[src/rtl/pipe_skid_buf.sv]
// Inter-stage pipeline buffer: valid/ready handshake with a 2-entry skid, flush and stall profiling.
// Every output is a flop, so no combinational path runs from i_ready to o_ready.
//
// state | meaning
// EMPTY | nothing held, o_data shows the bubble value
// ONE   | main register holds the head payload
// FULL  | main holds the head payload, skid holds the next one, upstream is stalled
module pipe_skid_buf #(
  parameter int                DATA_W  = 64,
  parameter logic [DATA_W-1:0] NOP_VAL = '0,
  parameter int                CNT_W   = 16
) (
  input  logic              clk,
  input  logic              rst,
  input  logic              i_valid,
  output logic              o_ready,
  input  logic [DATA_W-1:0] i_data,
  output logic              o_valid,
  input  logic              i_ready,
  output logic [DATA_W-1:0] o_data,
  input  logic              i_flush,
  output logic [1:0]        o_count,
  output logic [CNT_W-1:0]  o_stall_cnt
);

  typedef enum logic [1:0] {
    EMPTY = 2'd0,
    ONE   = 2'd1,
    FULL  = 2'd2
  } state_t;

  state_t            state;
  logic [DATA_W-1:0] skid;
  logic              in_fire;
  logic              out_fire;

  assign in_fire  = i_valid & o_ready;
  assign out_fire = o_valid & i_ready;

  // o_data is the main register itself; o_ready/o_valid/o_count are kept in step with state.
  always_ff @(posedge clk or posedge rst) begin
    if (rst) begin
      state   <= EMPTY;
      o_data  <= NOP_VAL;
      skid    <= NOP_VAL;
      o_valid <= 1'b0;
      o_ready <= 1'b0;
      o_count <= 2'd0;
    end else if (i_flush) begin
      // An out_fire this cycle has already been taken by downstream; incoming data is dropped.
      state   <= EMPTY;
      o_data  <= NOP_VAL;
      skid    <= NOP_VAL;
      o_valid <= 1'b0;
      o_ready <= 1'b1;
      o_count <= 2'd0;
    end else begin
      case (state)
        EMPTY: begin
          o_ready <= 1'b1;
          if (in_fire) begin
            state   <= ONE;
            o_data  <= i_data;
            o_valid <= 1'b1;
            o_count <= 2'd1;
          end
        end
        ONE: begin
          if (in_fire && !out_fire) begin
            state   <= FULL;
            skid    <= i_data;
            o_ready <= 1'b0;
            o_count <= 2'd2;
          end else if (out_fire && !in_fire) begin
            state   <= EMPTY;
            o_data  <= NOP_VAL;
            o_valid <= 1'b0;
            o_count <= 2'd0;
          end else if (in_fire && out_fire) begin
            o_data <= i_data;
          end
        end
        FULL: begin
          // o_ready is low here, so only the downstream side can move.
          if (out_fire) begin
            state   <= ONE;
            o_data  <= skid;
            skid    <= NOP_VAL;
            o_ready <= 1'b1;
            o_count <= 2'd1;
          end
        end
        default: begin
          state   <= EMPTY;
          o_data  <= NOP_VAL;
          skid    <= NOP_VAL;
          o_valid <= 1'b0;
          o_ready <= 1'b1;
          o_count <= 2'd0;
        end
      endcase
    end
  end

  // Stall profiling counts flush cycles too and sticks at all-ones until reset.
  always_ff @(posedge clk or posedge rst) begin
    if (rst) begin
      o_stall_cnt <= '0;
    end else if (o_valid && !i_ready && (o_stall_cnt != {CNT_W{1'b1}})) begin
      o_stall_cnt <= o_stall_cnt + CNT_W'(1);
    end
  end

endmodule

[config.mk]
export PLATFORM = ihp-sg13g2
export DESIGN_NAME = pipe_skid_buf
export DESIGN_NICKNAME = d
export VERILOG_FILES = /design/src/rtl/pipe_skid_buf.sv
export SDC_FILE = /design/constraint.sdc
export NUM_CORES = 1
export LEC_CHECK = 0
export BUFFER_PORTS_ARGS = -buffer_cell sg13g2_buf_4
export CAP_MARGIN = 20
export CORE_UTILIZATION = 40
export CTS_BUF_LIST = sg13g2_buf_4 sg13g2_buf_8
export DETAILED_ROUTE_END_ITERATION = 16
export PLACE_DENSITY = 0.73
export SLEW_MARGIN = 0
export SYNTH_ARGS = -nofsm -noshare
export SYNTH_HDL_FRONTEND = slang
export SYNTH_SLANG_ARGS = --single-unit
[constraint.sdc]
create_clock -name clk -period 3.3 [get_ports clk]
set_clock_uncertainty 0.2 [all_clocks]
set_input_delay 0.66 -clock clk [delete_from_list [all_inputs] [get_ports clk]]
set_output_delay 0.66 -clock clk [all_outputs]
set_load 0.02 [all_outputs]
# Yosys cells after proc, flatten, opt, wreduce, memory -nomap -nowiden

Index checks and enable logic that the tools add are counted.

Bitwise logic cells: 2
$add $sub $neg: 1
Muxes and demuxes: 26
Reduce and logical (&&, ||, !) cells: 14
Equality and inequality tests: 12

Operators by type and width:

| operator                                       | count |
|---|---|
| two-way mux 64 bit                             | 9 |
| one-hot mux 64 bit (3 select lines)            | 2 |
| adder 16 x 1 -> 16 bit (second input constant) | 1 |
| inequality test 16 bit (second input constant) | 1 |
| inequality test 3 bit (second input constant)  | 5 |
| two-way mux 2 bit                              | 5 |
| inequality test 4 bit (second input constant)  | 2 |
| AND reduction 4 bit                            | 2 |
| two-way mux 1 bit                              | 7 |
| one-hot mux 2 bit (3 select lines)             | 1 |
| AND reduction 3 bit                            | 2 |
| logical AND 1 bit                              | 5 |
| inequality test 2 bit (second input constant)  | 2 |
| zero test 1 bit                                | 3 |
| one-hot mux 1 bit (3 select lines)             | 1 |
| bitwise AND 1 bit                              | 2 |
| == test 2 x 1 -> 1 bit (second input constant) | 1 |
| == test 2 bit (second input constant)          | 1 |
| zero test 2 bit                                | 1 |
| one-hot mux 1 bit (2 select lines)             | 1 |
| AND reduction 2 bit                            | 1 |

Output and inout bits: 84
Logic and storage cells: 61
Input port bits: 69
Bits in registers: 148

# Longest topological paths before layout

Gate-level depths: netlist of run 1.

Depth in word-level cells: 7
Gate-level depth with buffers: 8
Depth with buffers taken out: 4

# Worst setup path before layout of run 1

Ideal clock, no wire load.

Kind: input port to flip-flop
Start: in i_ready
End: reg o_stall_cnt[14]
Data required time: 2.978 ns
Library setup time: 0.122 ns
Path buffers: 0
Stages on the path: 4
Setup slack: 1.657 ns
Data arrival time: 1.321 ns
Path through: nand3b_1 -> nor4_2 -> and4_1 -> mux2_1

Longest elaborated chain between the ends: 3

RTL lines:

| item                            | RTL line | RTL |
|---|---|---|
| start, declared                 | 19       | `input logic i_ready,` |
| zero test 1 bit                 | 109      | `end else if (o_valid && !i_ready && (o_stall_cnt != {CNT_W{1'b1}})) begin` |
| logical AND 1 bit (2 in series) | 109      |  |
| end signal, assigned            | 110      | `o_stall_cnt <= o_stall_cnt + CNT_W'(1);` |
| end, declared                   | 23       | `output logic [CNT_W-1:0] o_stall_cnt` |

No other way between the ends.
A chain may end at the register's enable or synchronous reset.

# Worst setup path after layout of run 1

Start: in i_ready
End: reg o_data[60]

Longest elaborated chain between the ends: 6
Elaborated cells on any way between the ends: 13
Those cells by class: 3 x eq/ne; 4 x mux; 1 x bitwise; 5 x reduce/logical

RTL lines:

| item                                | RTL line | RTL |
|---|---|---|
| bitwise AND 1 bit *                 | 38       | `assign out_fire = o_valid & i_ready;` |
| logical AND 1 bit                   | 74       | `end else if (out_fire && !in_fire) begin` |
| two-way mux 64 bit                  | 74       |  |
| two-way mux 64 bit                  | 69       | `if (in_fire && !out_fire) begin` |
| one-hot mux 64 bit (3 select lines) | 58       | `case (state)` |
| two-way mux 64 bit                  | 49       | `end else if (i_flush) begin` |
| end signal, assigned                | 63       | `o_data <= i_data;` |
| end signal, assigned                | 80       | `o_data <= i_data;` |
| end signal, assigned                | 87       | `o_data <= skid;` |
| end, declared                       | 20       | `output logic [DATA_W-1:0] o_data,` |

Mark *: on every way between the ends. The rest lies on a longest branch, timed or not. The select of a mux whose other input is x is not followed.

==> results of run 1 <==
flip-flops by register name (all words and copies together) (netlist names):
| register | flops |
|---|---|
| skid | 64 |
| state | 2 |
| o_valid | 1 |
| o_data | 64 |
| o_ready | 1 |
| o_stall_cnt | 16 |
power by group:
| group | internal (mW) | total, mW | switching, mW |
|---|---|---|---|
| registers | 2.65 | 2.73 | 0.0809 |
| logic | 0.336 | 0.647 | 0.311 |
| clock network | 1.10 | 1.67 | 0.572 |
| total | 4.08 | 5.05 | 0.964 |
cell families after synthesis:
family          share of synthesized area [%]
buf+inv                                  8.99
flops                                    52.7
simple gates                             18.8
mux                                      8.84
compound gates                           9.86
xor+xnor                                0.844
critical path: cells and delay by family:
| family | cells | cell delay, ns |
|---|---|---|
| buffers and inverters | 4 | 0.69 |
| AND/OR/NAND/NOR | 2 | 0.38 |
| AO/OA/AOI/OAI | 1 | 0.11 |
| multiplexers | 1 | 0.13 |
layer usage:
| metal | wire, µm | global-route usage, % | share of wire, % |
|---|---|---|---|
| Metal5 | 19 | 0 | 0.069 |
| Metal4 | 374 | 0 | 1.3 |
| Metal3 | 12800 | 12.7 | 46 |
| Metal2 | 14600 | 18.4 | 52 |
cells in the mapped netlist:
cell,n,area [µm²]
a21o_1,3,38.1
a21oi_1,6,54.4
a22oi_1,2,21.7
and2_1,1,9.07
and3_1,3,38.1
and4_1,2,29.0
buf_1,20,145
buf_2,16,145
buf_4,11,160
buf_8,17,401
dfrbpq_1,148,7250
inv_1,71,386
mux2_1,66,1200
mux2_2,1,20.0
nand2_1,75,544
nand2_2,1,10.9
nand2b_1,6,54.4
nand3_1,3,27.2
nand3b_1,131,1660
nand4_1,1,10.9
nor2_1,4,29.0
nor2b_1,4,36.3
nor3_1,4,36.3
nor4_1,2,21.8
nor4_2,3,65.3
o21ai_1,137,1240
or2_2,1,10.9
xnor2_1,3,43.5
xor2_1,5,72.6
stage by stage:
stage	cell area, µm²	setup WS, ns
finish	17100	1.31
global route	17100	1.23
CTS	17100	1.33
detailed placement	15900	1.00
global placement	15900	1.03
floorplan	13800	0.945
layout make-up:
class,instances,area [µm²],area share [%]
clock inverter,12,65.3,0.381
sequential,148,7250,42.3
multi-input combinational,464,5280,30.8
timing repair buffer,260,2990,17.5
inverter,71,388,2.27
clock buffer,49,1160,6.75
worst min path at each step:
| stage | cells past startpoint | endpoint | slack [ns] |
|---|---|---|---|
| floorplan | 2 | skid[63]$_DFFE_PP0P_ | 0.08 |
| global placement | 2 | skid[2]$_DFFE_PP0P_ | 0.09 |
| detailed placement | 1 | o_stall_cnt[10]$_DFFE_PP0P_ | 0.09 |
| CTS | 2 | skid[1]$_DFFE_PP0P_ | 0.1 |
| global route | 2 | skid[11]$_DFFE_PP0P_ | 0.11 |
| finish | 2 | skid[41]$_DFFE_PP0P_ | 0.09 |
==> results.sh, run 1 <==
export IMPL_worstPathArrival_ns=1.97
export IMPL_fin_cells=1004
export IMPL_final_common_cell="buf_4"
export IMPL_cts_resized=0
export IMPL_synth_avg_cell_area_um2=18.4
export IMPL_cp_max_fo=8
export IMPL_fill_cells=1878
export IMPL_max_freq_ghz=0.503
export IMPL_syn_to_final_growth_pct=24.4
export IMPL_core_area_mm2=0.0335
export IMPL_clk_path_buf_depth=3
export IMPL_drv_fanout=1
export IMPL_status="complete, but fails checks"
export IMPL_slowest_delay_ns=0.22
export IMPL_grt_pass1_vias=6366
export IMPL_timing_final_crit_share_pct=60.3
export IMPL_fin_nets=1063
export IMPL_regToRegStartpoint="o_valid$_DFFE_PP0P_"
export IMPL_yosys_warnings=1
export IMPL_critical_path_required_ns=3.28
export IMPL_synth_nets=816
export IMPL_final_util_pct=51.1
export IMPL_maxCapViolations=0
export IMPL_vdd_drop_max_uv=4570
export IMPL_drtPass1Iterations=4
export IMPL_synth_seq_area_share_pct=52.7
export IMPL_hold_viol=0
export IMPL_cpMaxStageDelayCell="and3_1"
export IMPL_grt_pass1_wl_mm=43.0
export IMPL_crit_type="input port to register"
export IMPL_leakagePower_nw=1150
export IMPL_routedWlPerCell_um=27.6
export IMPL_gp_congestion=0.520
export IMPL_post_drt_via_cell_ratio=5.87
export IMPL_tapCellCount=0
export IMPL_worst_pin_slew_ns=0.465
export IMPL_final_max_slew_viol_count=0
export IMPL_cp_endpoint="o_data[60]$_DFFE_PP0P_"
export IMPL_rsz0062_at_grt="false"
export IMPL_period_needed_ns=1.99
export IMPL_clock_sinks=148
export IMPL_dieHeight_um=221
export IMPL_n_antenna_cell=0
export IMPL_synth_cell_types=29
export IMPL_die_x_um=221
export IMPL_dieArea_mm2=0.0486
export IMPL_ant_nets=0
export IMPL_vias=5897
export IMPL_drtIter0Drc=287
export IMPL_powerDensity_mw_per_mm2=295
export IMPL_grt_max_degree=17
export IMPL_synth_area_mm2=0.0138
export IMPL_clk_pin_slew_worst_paths_ns=0.02
export IMPL_start_kind="input port"
export IMPL_setup_tns_ns=0
export IMPL_antenna_found_initial=0
export IMPL_routed_wl_mm=27.7
export IMPL_row_count=48
export IMPL_cts_made_buffers=49
export IMPL_overflow=0
export IMPL_r2r_end="o_data[60]$_DFFE_PP0P_"
export IMPL_clock_root_buffer="buf_8"
export IMPL_crit_chain="buf_4 -> and2_1 -> and3_1 -> buf_1 -> buf_1 -> buf_1 -> o21ai_1 -> mux2_1"
export IMPL_power_total_mw=5.05
export IMPL_hpwl_mm=21.6
export IMPL_synthCells=747
export IMPL_top_level_ports=153
export IMPL_failed_checks="fanout limit"
export IMPL_crit_path_end_kind="register"
export IMPL_reg2regPathDepth=7
export IMPL_dp_cells=943
export IMPL_whs_ns=0.0938
export IMPL_postCtsSetupRepairBufs=0
export IMPL_reg2reg_slack_ns=1.49
export IMPL_grt_use_total_pct=7.65
export IMPL_cp_startpoint="i_ready"
export IMPL_synth_seq_cells=148
export IMPL_cpMostUsedCell="buf_1"
export IMPL_initial_core_util_pct=41.1
export IMPL_hold_path_startpoint="skid[41]$_DFFE_PP0P_"
export IMPL_htree_levels=5
export IMPL_cts_tree="built"
export IMPL_io_buffers=152
export IMPL_insertion_delay_ns=0.30
export IMPL_hold_path_class="register to register"
export IMPL_drive_gt1_share_pct=20.9
export IMPL_finalSetupViolations=0
export IMPL_cts_hold_buf=0
export IMPL_drc=0
export IMPL_slew_headroom_pct=81.4
export IMPL_final_cell_mix="buf_4, dfrbpq_1, o21ai_1"
Note: power is estimated with default switching activity, not from simulation.
==> inputs of run 2 (changes only) <==
==> constraint.sdc (replaced) <==
create_clock -name clk -period 1.7 [get_ports clk]
set_clock_uncertainty 0.2 [all_clocks]
set_input_delay 0.34 -clock clk [delete_from_list [all_inputs] [get_ports clk]]
set_output_delay 0.34 -clock clk [all_outputs]
set_load 0.02 [all_outputs]
==> run 2 against run 1 <==
The run still ends with fanout limit unresolved. Largest cell class unchanged. Utilization increased by 3.6 points. Largest power group unchanged. Count of clock-buffer cells in the layout unchanged. Flip-flop and latch count is the same. Worst hold slack worse by 0.077 ns.
==> results.sh, run 2 (synthesized netlist as in run 1, its figures left out) <==
export IMPL_clock_root_buffer="buf_8"
export IMPL_hold_path_class="input port to register"
export IMPL_top_level_ports=153
export IMPL_cpMostUsedCell="buf_1"
export IMPL_timing_final_crit_share_pct=86.8
export IMPL_crit_family="buffers and inverters"
export IMPL_whs_ns=0.0164
export IMPL_p_clk_share_pct=32.7
export IMPL_clk_pin_slew_worst_paths_ns=0.03
export IMPL_dieHeight_um=221
export IMPL_die_x_um=221
export IMPL_worstPathArrival_ns=1.44
export IMPL_insertion_delay_ns=0.31
export IMPL_cpMaxStageDelayCell="dfrbpq_1"
export IMPL_cp_max_fo=8
export IMPL_setup_tns_ns=0
export IMPL_postCtsSetupRepairBufs=0
export IMPL_vdd_drop_max_uv=5910
export IMPL_clk_path_buf_depth=3
export IMPL_top_regs="o_data: 64 flops, skid: 64 flops, o_stall_cnt: 16 flops"
export IMPL_min_to="skid[58]$_DFFE_PP0P_"
export IMPL_routedWlPerCell_um=26.6
export IMPL_maxCapViolations=0
export IMPL_switchingPower_mw=1.90
export IMPL_max_freq_ghz=0.678
export IMPL_fin_nets=1140
export IMPL_rsz0062_at_grt="false"
export IMPL_start_kind="register"
export IMPL_dieArea_mm2=0.0486
export IMPL_setup_ws_ns=0.224
export IMPL_critical_path_required_ns=1.67
export IMPL_final_cell_mix="buf_4, dfrbpq_1, o21ai_1"
export IMPL_powerDensity_mw_per_mm2=542
export IMPL_htree_levels=5
export IMPL_drtIter0Drc=248
export IMPL_slew_headroom_pct=86.7
export IMPL_cts_made_buffers=49
export IMPL_period_needed_ns=1.48
export IMPL_p_seq_share_pct=53.4
export IMPL_tapCellCount=0
export IMPL_status="complete, but fails checks"
export IMPL_core_area_mm2=0.0335
export IMPL_gp_congestion=0.525
export IMPL_worst_pin_slew_ns=0.333
export IMPL_grt_use_total_pct=8.01
export IMPL_hold_viol=0
export IMPL_n_antenna_cell=0
export IMPL_switching_share_pct=19.2
export IMPL_post_drt_via_cell_ratio=5.75
export IMPL_whs_path_depth=3
export IMPL_regToRegStartpoint="state[0]$_DFFE_PP0P_"
export IMPL_io_buffers=152
export IMPL_row_count=48
export IMPL_hpwl_mm=22.0
export IMPL_grt_pass1_wl_mm=45.1
export IMPL_grt_pass1_vias=6717
export IMPL_final_max_slew_viol_count=0
export IMPL_antenna_found_initial=0
export IMPL_finalSetupViolations=0
export IMPL_reg2reg_slack_ns=0.22
export IMPL_syn_to_final_growth_pct=33.2
export IMPL_clock_sinks=148
export IMPL_r2r_end="skid[60]$_DFFE_PP0P_"
export IMPL_initial_core_util_pct=41.1
export IMPL_internal_power_mw=8.03
export IMPL_grt_max_degree=17
export IMPL_hold_path_startpoint="i_data[58]"
export IMPL_finish_instance_area_mm2=0.0183
export IMPL_crit_path_end_kind="register"
export IMPL_slowest_delay_ns=0.21
export IMPL_ant_nets=0
export IMPL_crit_type="register to register"
export IMPL_pwr_share_comb_pct=13.9
export IMPL_overflow=0
export IMPL_drc=0
export IMPL_drv_fanout=1
export IMPL_crit_chain="buf_1 -> nand2b_1 -> nor4_2 -> buf_4 -> buf_1 -> nand2_1 -> o21ai_1"
export IMPL_drtPass1Iterations=4
export IMPL_cp_num_buf_inv=3
export IMPL_reg2regPathDepth=7
export IMPL_failed_checks="fanout limit"
export IMPL_final_common_cell="buf_4"
export IMPL_routed_wl_mm=28.8
export IMPL_cts_tree="built"
export IMPL_drive_gt1_share_pct=22.0
export IMPL_dp_slack_ns=0.0446
export IMPL_vias=6212
export IMPL_final_util_pct=54.7
export IMPL_leakagePower_nw=1100
export IMPL_place_area_mm2=0.0162
## run 2: cell count changes in the layout (fill, tap and decap cells not counted), sizes merged
cell,previous run,this run
buf,309,331
dlygate4sd3,0,55
## run 2: metal layers
metal / routed length, µm / share of wire, % / up-vias / track usage [%]
Metal2: 15600 / 54 / 2789 / 19.8
Metal4: 421 / 1.5 / 0 / 0
Metal1: - / - / 3333 / -
Metal5: 0 / 0 / - / 0
Metal3: 12800 / 44 / 90 / 12.9
## run 2: timing repair
action	in CTS	in global routing
resized for setup	0	1
hold buffers	54	1
setup endpoints to repair	0	1
endpoints found under the hold margin	54	1
## run 2: worst max-delay path by stage
| stage | from | to | cells past startpoint |
|---|---|---|---|
| final | state[0]$_DFFE_PP0P_ | skid[60]$_DFFE_PP0P_ | 7 |
| after global routing | state[0]$_DFFE_PP0P_ | skid[60]$_DFFE_PP0P_ | 7 |
| after CTS | state[1]$_DFFE_PP0P_ | o_data[5]$_DFFE_PP0P_ | 6 |
| after detailed placement | i_valid | o_data[13]$_DFFE_PP0P_ | 7 |
| after global placement | i_ready | o_data[58]$_DFFE_PP0P_ | 7 |
| after floorplan | rst | o_data[0]$_DFFE_PP0P_ | 1 |
## run 2: power by group through the flow
| stage | logic [mW] | clock network [mW] | registers (mW) |
|---|---|---|---|
| 2_1_floorplan | 0.604 | 0 | 5.45 |
| 3_3_place_gp | 1.29 | 0 | 5.34 |
| 3_5_place_dp | 1.31 | 0 | 5.35 |
| 4_1_cts | 1.39 | 3.29 | 5.31 |
| 5_1_grt | 1.49 | 3.46 | 5.34 |
| 6_report | 1.38 | 3.24 | 5.31 |
## run 2: final cells by class
| type | count | area, µm² |
|---|---|---|
| fill | 1753 | 15200 |
| sequential | 148 | 7250 |
| multi-input combinational | 464 | 5280 |
| timing repair buffer | 337 | 4200 |
| clock buffer | 49 | 1160 |
| inverter | 71 | 392 |
| clock inverter | 12 | 65.3 |
## run 2: stage by stage
step,power (mW),std cells
floorplan,6.05,747
CTS,10.0,1080
finish,9.93,1081
detailed placement,6.66,965
global route,10.3,1081
global placement,6.64,965
## run 2: worst min-delay path, stage by stage
cell and delay, ns:
buf_4 0.06, nand2_1 0.04, o21ai_1 0.04
==> inputs of run 3 (changes only) <==
--- a/config.mk
+++ b/config.mk
@@ -11,6 +11,7 @@
 export CTS_BUF_LIST = sg13g2_buf_4 sg13g2_buf_8
 export DETAILED_ROUTE_END_ITERATION = 16
 export PLACE_DENSITY = 0.73
+export REMOVE_ABC_BUFFERS = 1
 export SLEW_MARGIN = 0
 export SYNTH_ARGS = -nofsm -noshare
 export SYNTH_HDL_FRONTEND = slang
==> run 3 against run 2 <==
The run still ends with fanout limit unresolved. Flip-flop and latch count stayed put. Sequential power about the same. Combinational power barely moved. Cell count grew 0.83%.
==> results.sh, run 3 (synthesized netlist as in run 1, its figures left out) <==
export IMPL_failed_checks="fanout limit"
export IMPL_dieHeight_um=221
export IMPL_worst_pin_slew_ns=0.341
export IMPL_place_area_mm2=0.0163
export IMPL_hold_path_class="input port to register"
export IMPL_vdd_drop_max_uv=8290
export IMPL_reg2reg_slack_ns=0.18
export IMPL_setup_ws_ns=0.181
export IMPL_io_buffers=152
export IMPL_post_drt_via_cell_ratio=5.69
export IMPL_cpMaxStageDelayCell="dfrbpq_1"
export IMPL_max_freq_ghz=0.658
export IMPL_overflow=0
export IMPL_final_max_slew_viol_count=0
export IMPL_fin_cells=1090
export IMPL_drv_fanout=1
export IMPL_drive_gt1_share_pct=23.1
export IMPL_core_area_mm2=0.0335
export IMPL_hold_viol=0
export IMPL_drtIter0Drc=268
export IMPL_htree_levels=5
export IMPL_power_total_mw=9.93
export IMPL_final_cell_mix="buf_4, dfrbpq_1, o21ai_1"
export IMPL_crit_chain="nor2b_1 -> buf_1 -> buf_1 -> nand3b_1 -> o21ai_1 -> mux2_1"
export IMPL_die_x_um=221
export IMPL_syn_to_final_growth_pct=34.9
export IMPL_routed_wl_mm=28.4
export IMPL_grt_use_total_pct=7.84
export IMPL_grt_max_degree=17
export IMPL_routedWlPerCell_um=26.0
export IMPL_clk_pin_slew_worst_paths_ns=0.03
export IMPL_fill_cells=1797
export IMPL_leakagePower_nw=1090
export IMPL_rsz0062_at_grt="false"
export IMPL_whs_ns=0.0168
export IMPL_hpwl_mm=21.9
export IMPL_finish_instance_area_mm2=0.0186
export IMPL_fin_nets=1149
export IMPL_slowest_delay_ns=0.22
export IMPL_postCtsSetupRepairBufs=0
export IMPL_cpMostUsedCell="buf_1"
export IMPL_r2r_end="o_data[27]$_DFFE_PP0P_"
export IMPL_worstPathArrival_ns=1.50
export IMPL_vias=6204
export IMPL_clk_path_buf_depth=3
export IMPL_clock_sinks=148
export IMPL_row_count=48
export IMPL_antenna_found_initial=0
export IMPL_reg2regPathDepth=6
export IMPL_clock_root_buffer="buf_8"
export IMPL_regToRegStartpoint="state[1]$_DFFE_PP0P_"
export IMPL_insertion_delay_ns=0.30
export IMPL_grt_pass1_vias=6575
export IMPL_drtPass1Iterations=4
export IMPL_whs_path_depth=3
export IMPL_gp_congestion=0.510
export IMPL_ant_nets=0
export IMPL_initial_core_util_pct=41.1
export IMPL_hold_path_startpoint="i_data[42]"
export IMPL_setup_tns_ns=0
export IMPL_timing_final_crit_share_pct=89.4
export IMPL_n_antenna_cell=0
export IMPL_cts_tree="built"
export IMPL_status="complete, but fails checks"
export IMPL_dieArea_mm2=0.0486
export IMPL_slew_headroom_pct=86.4
export IMPL_cts_made_buffers=49
export IMPL_powerDensity_mw_per_mm2=535
export IMPL_drc=0
export IMPL_maxCapViolations=0
export IMPL_grt_pass1_wl_mm=44.4
export IMPL_top_level_ports=153
export IMPL_finalSetupViolations=0
export IMPL_start_kind="register"
export IMPL_top_regs="o_data: 64 flops, skid: 64 flops, o_stall_cnt: 16 flops"
export IMPL_tapCellCount=0
export IMPL_dp_slack_ns=0.0381
export IMPL_crit_type="register to register"
export IMPL_cp_max_fo=8
export IMPL_final_common_cell="buf_4"
export IMPL_min_to="skid[42]$_DFFE_PP0P_"
export IMPL_dp_cells=967
export IMPL_final_util_pct=55.4
export IMPL_period_needed_ns=1.52
export IMPL_cp_num_buf_inv=2
export IMPL_critical_path_required_ns=1.69
export IMPL_crit_path_end_kind="register"
export IMPL_crit_family="buffers and inverters"
-- run 3: layout make-up --
type | instances | area (µm²) | area share (%)
Clock inverter | 12 | 65.3 | 0.352
Multi-Input combinational cell | 464 | 5280 | 28.4
Inverter | 71 | 386 | 2.08
Clock buffer | 49 | 1160 | 6.22
Timing Repair Buffer | 346 | 4440 | 23.9
Sequential cell | 148 | 7250 | 39.0
-- run 3: worst min-delay path: cells and delay by family --
family / cells / cell delay [ns]
simple gates: 1 / 0.03
buf+inv: 1 / 0.06
compound gates: 1 / 0.05
-- run 3: worst max path at each step --
stage	cells after the start	end	slack [ns]	start
global placement	7	o_data[59]$_DFFE_PP0P_	0.1	i_ready
CTS	6	o_data[27]$_DFFE_PP0P_	0.18	state[1]$_DFFE_PP0P_
detailed placement	7	o_data[0]$_DFFE_PP0P_	0.04	i_ready
global route	6	o_data[53]$_DFFE_PP0P_	0.07	state[1]$_DFFE_PP0P_
floorplan	1	o_data[0]$_DFFE_PP0P_	-1.57	rst
finish	6	o_data[27]$_DFFE_PP0P_	0.18	state[1]$_DFFE_PP0P_
-- run 3: per-layer routing --
metal	global-route usage, %	wire, µm	part of all wire, %
Metal2	20.0	15900	56
Metal3	12.1	12200	43
Metal4	0	240	0.85
Metal5	0	0	0
-- run 3: what timing repair did --
| action | 4_1_cts | 5_1_grt |
|---|---|---|
| hold endpoints to repair | 59 | 3 |
| hold buffers | 59 | 3 |
| gates resized for setup | 0 | 0 |
-- run 3: power breakdown --
part	switching, mW	internal, mW
registers	0.158	5.14
logic	0.628	0.777
clock network	1.09	2.13
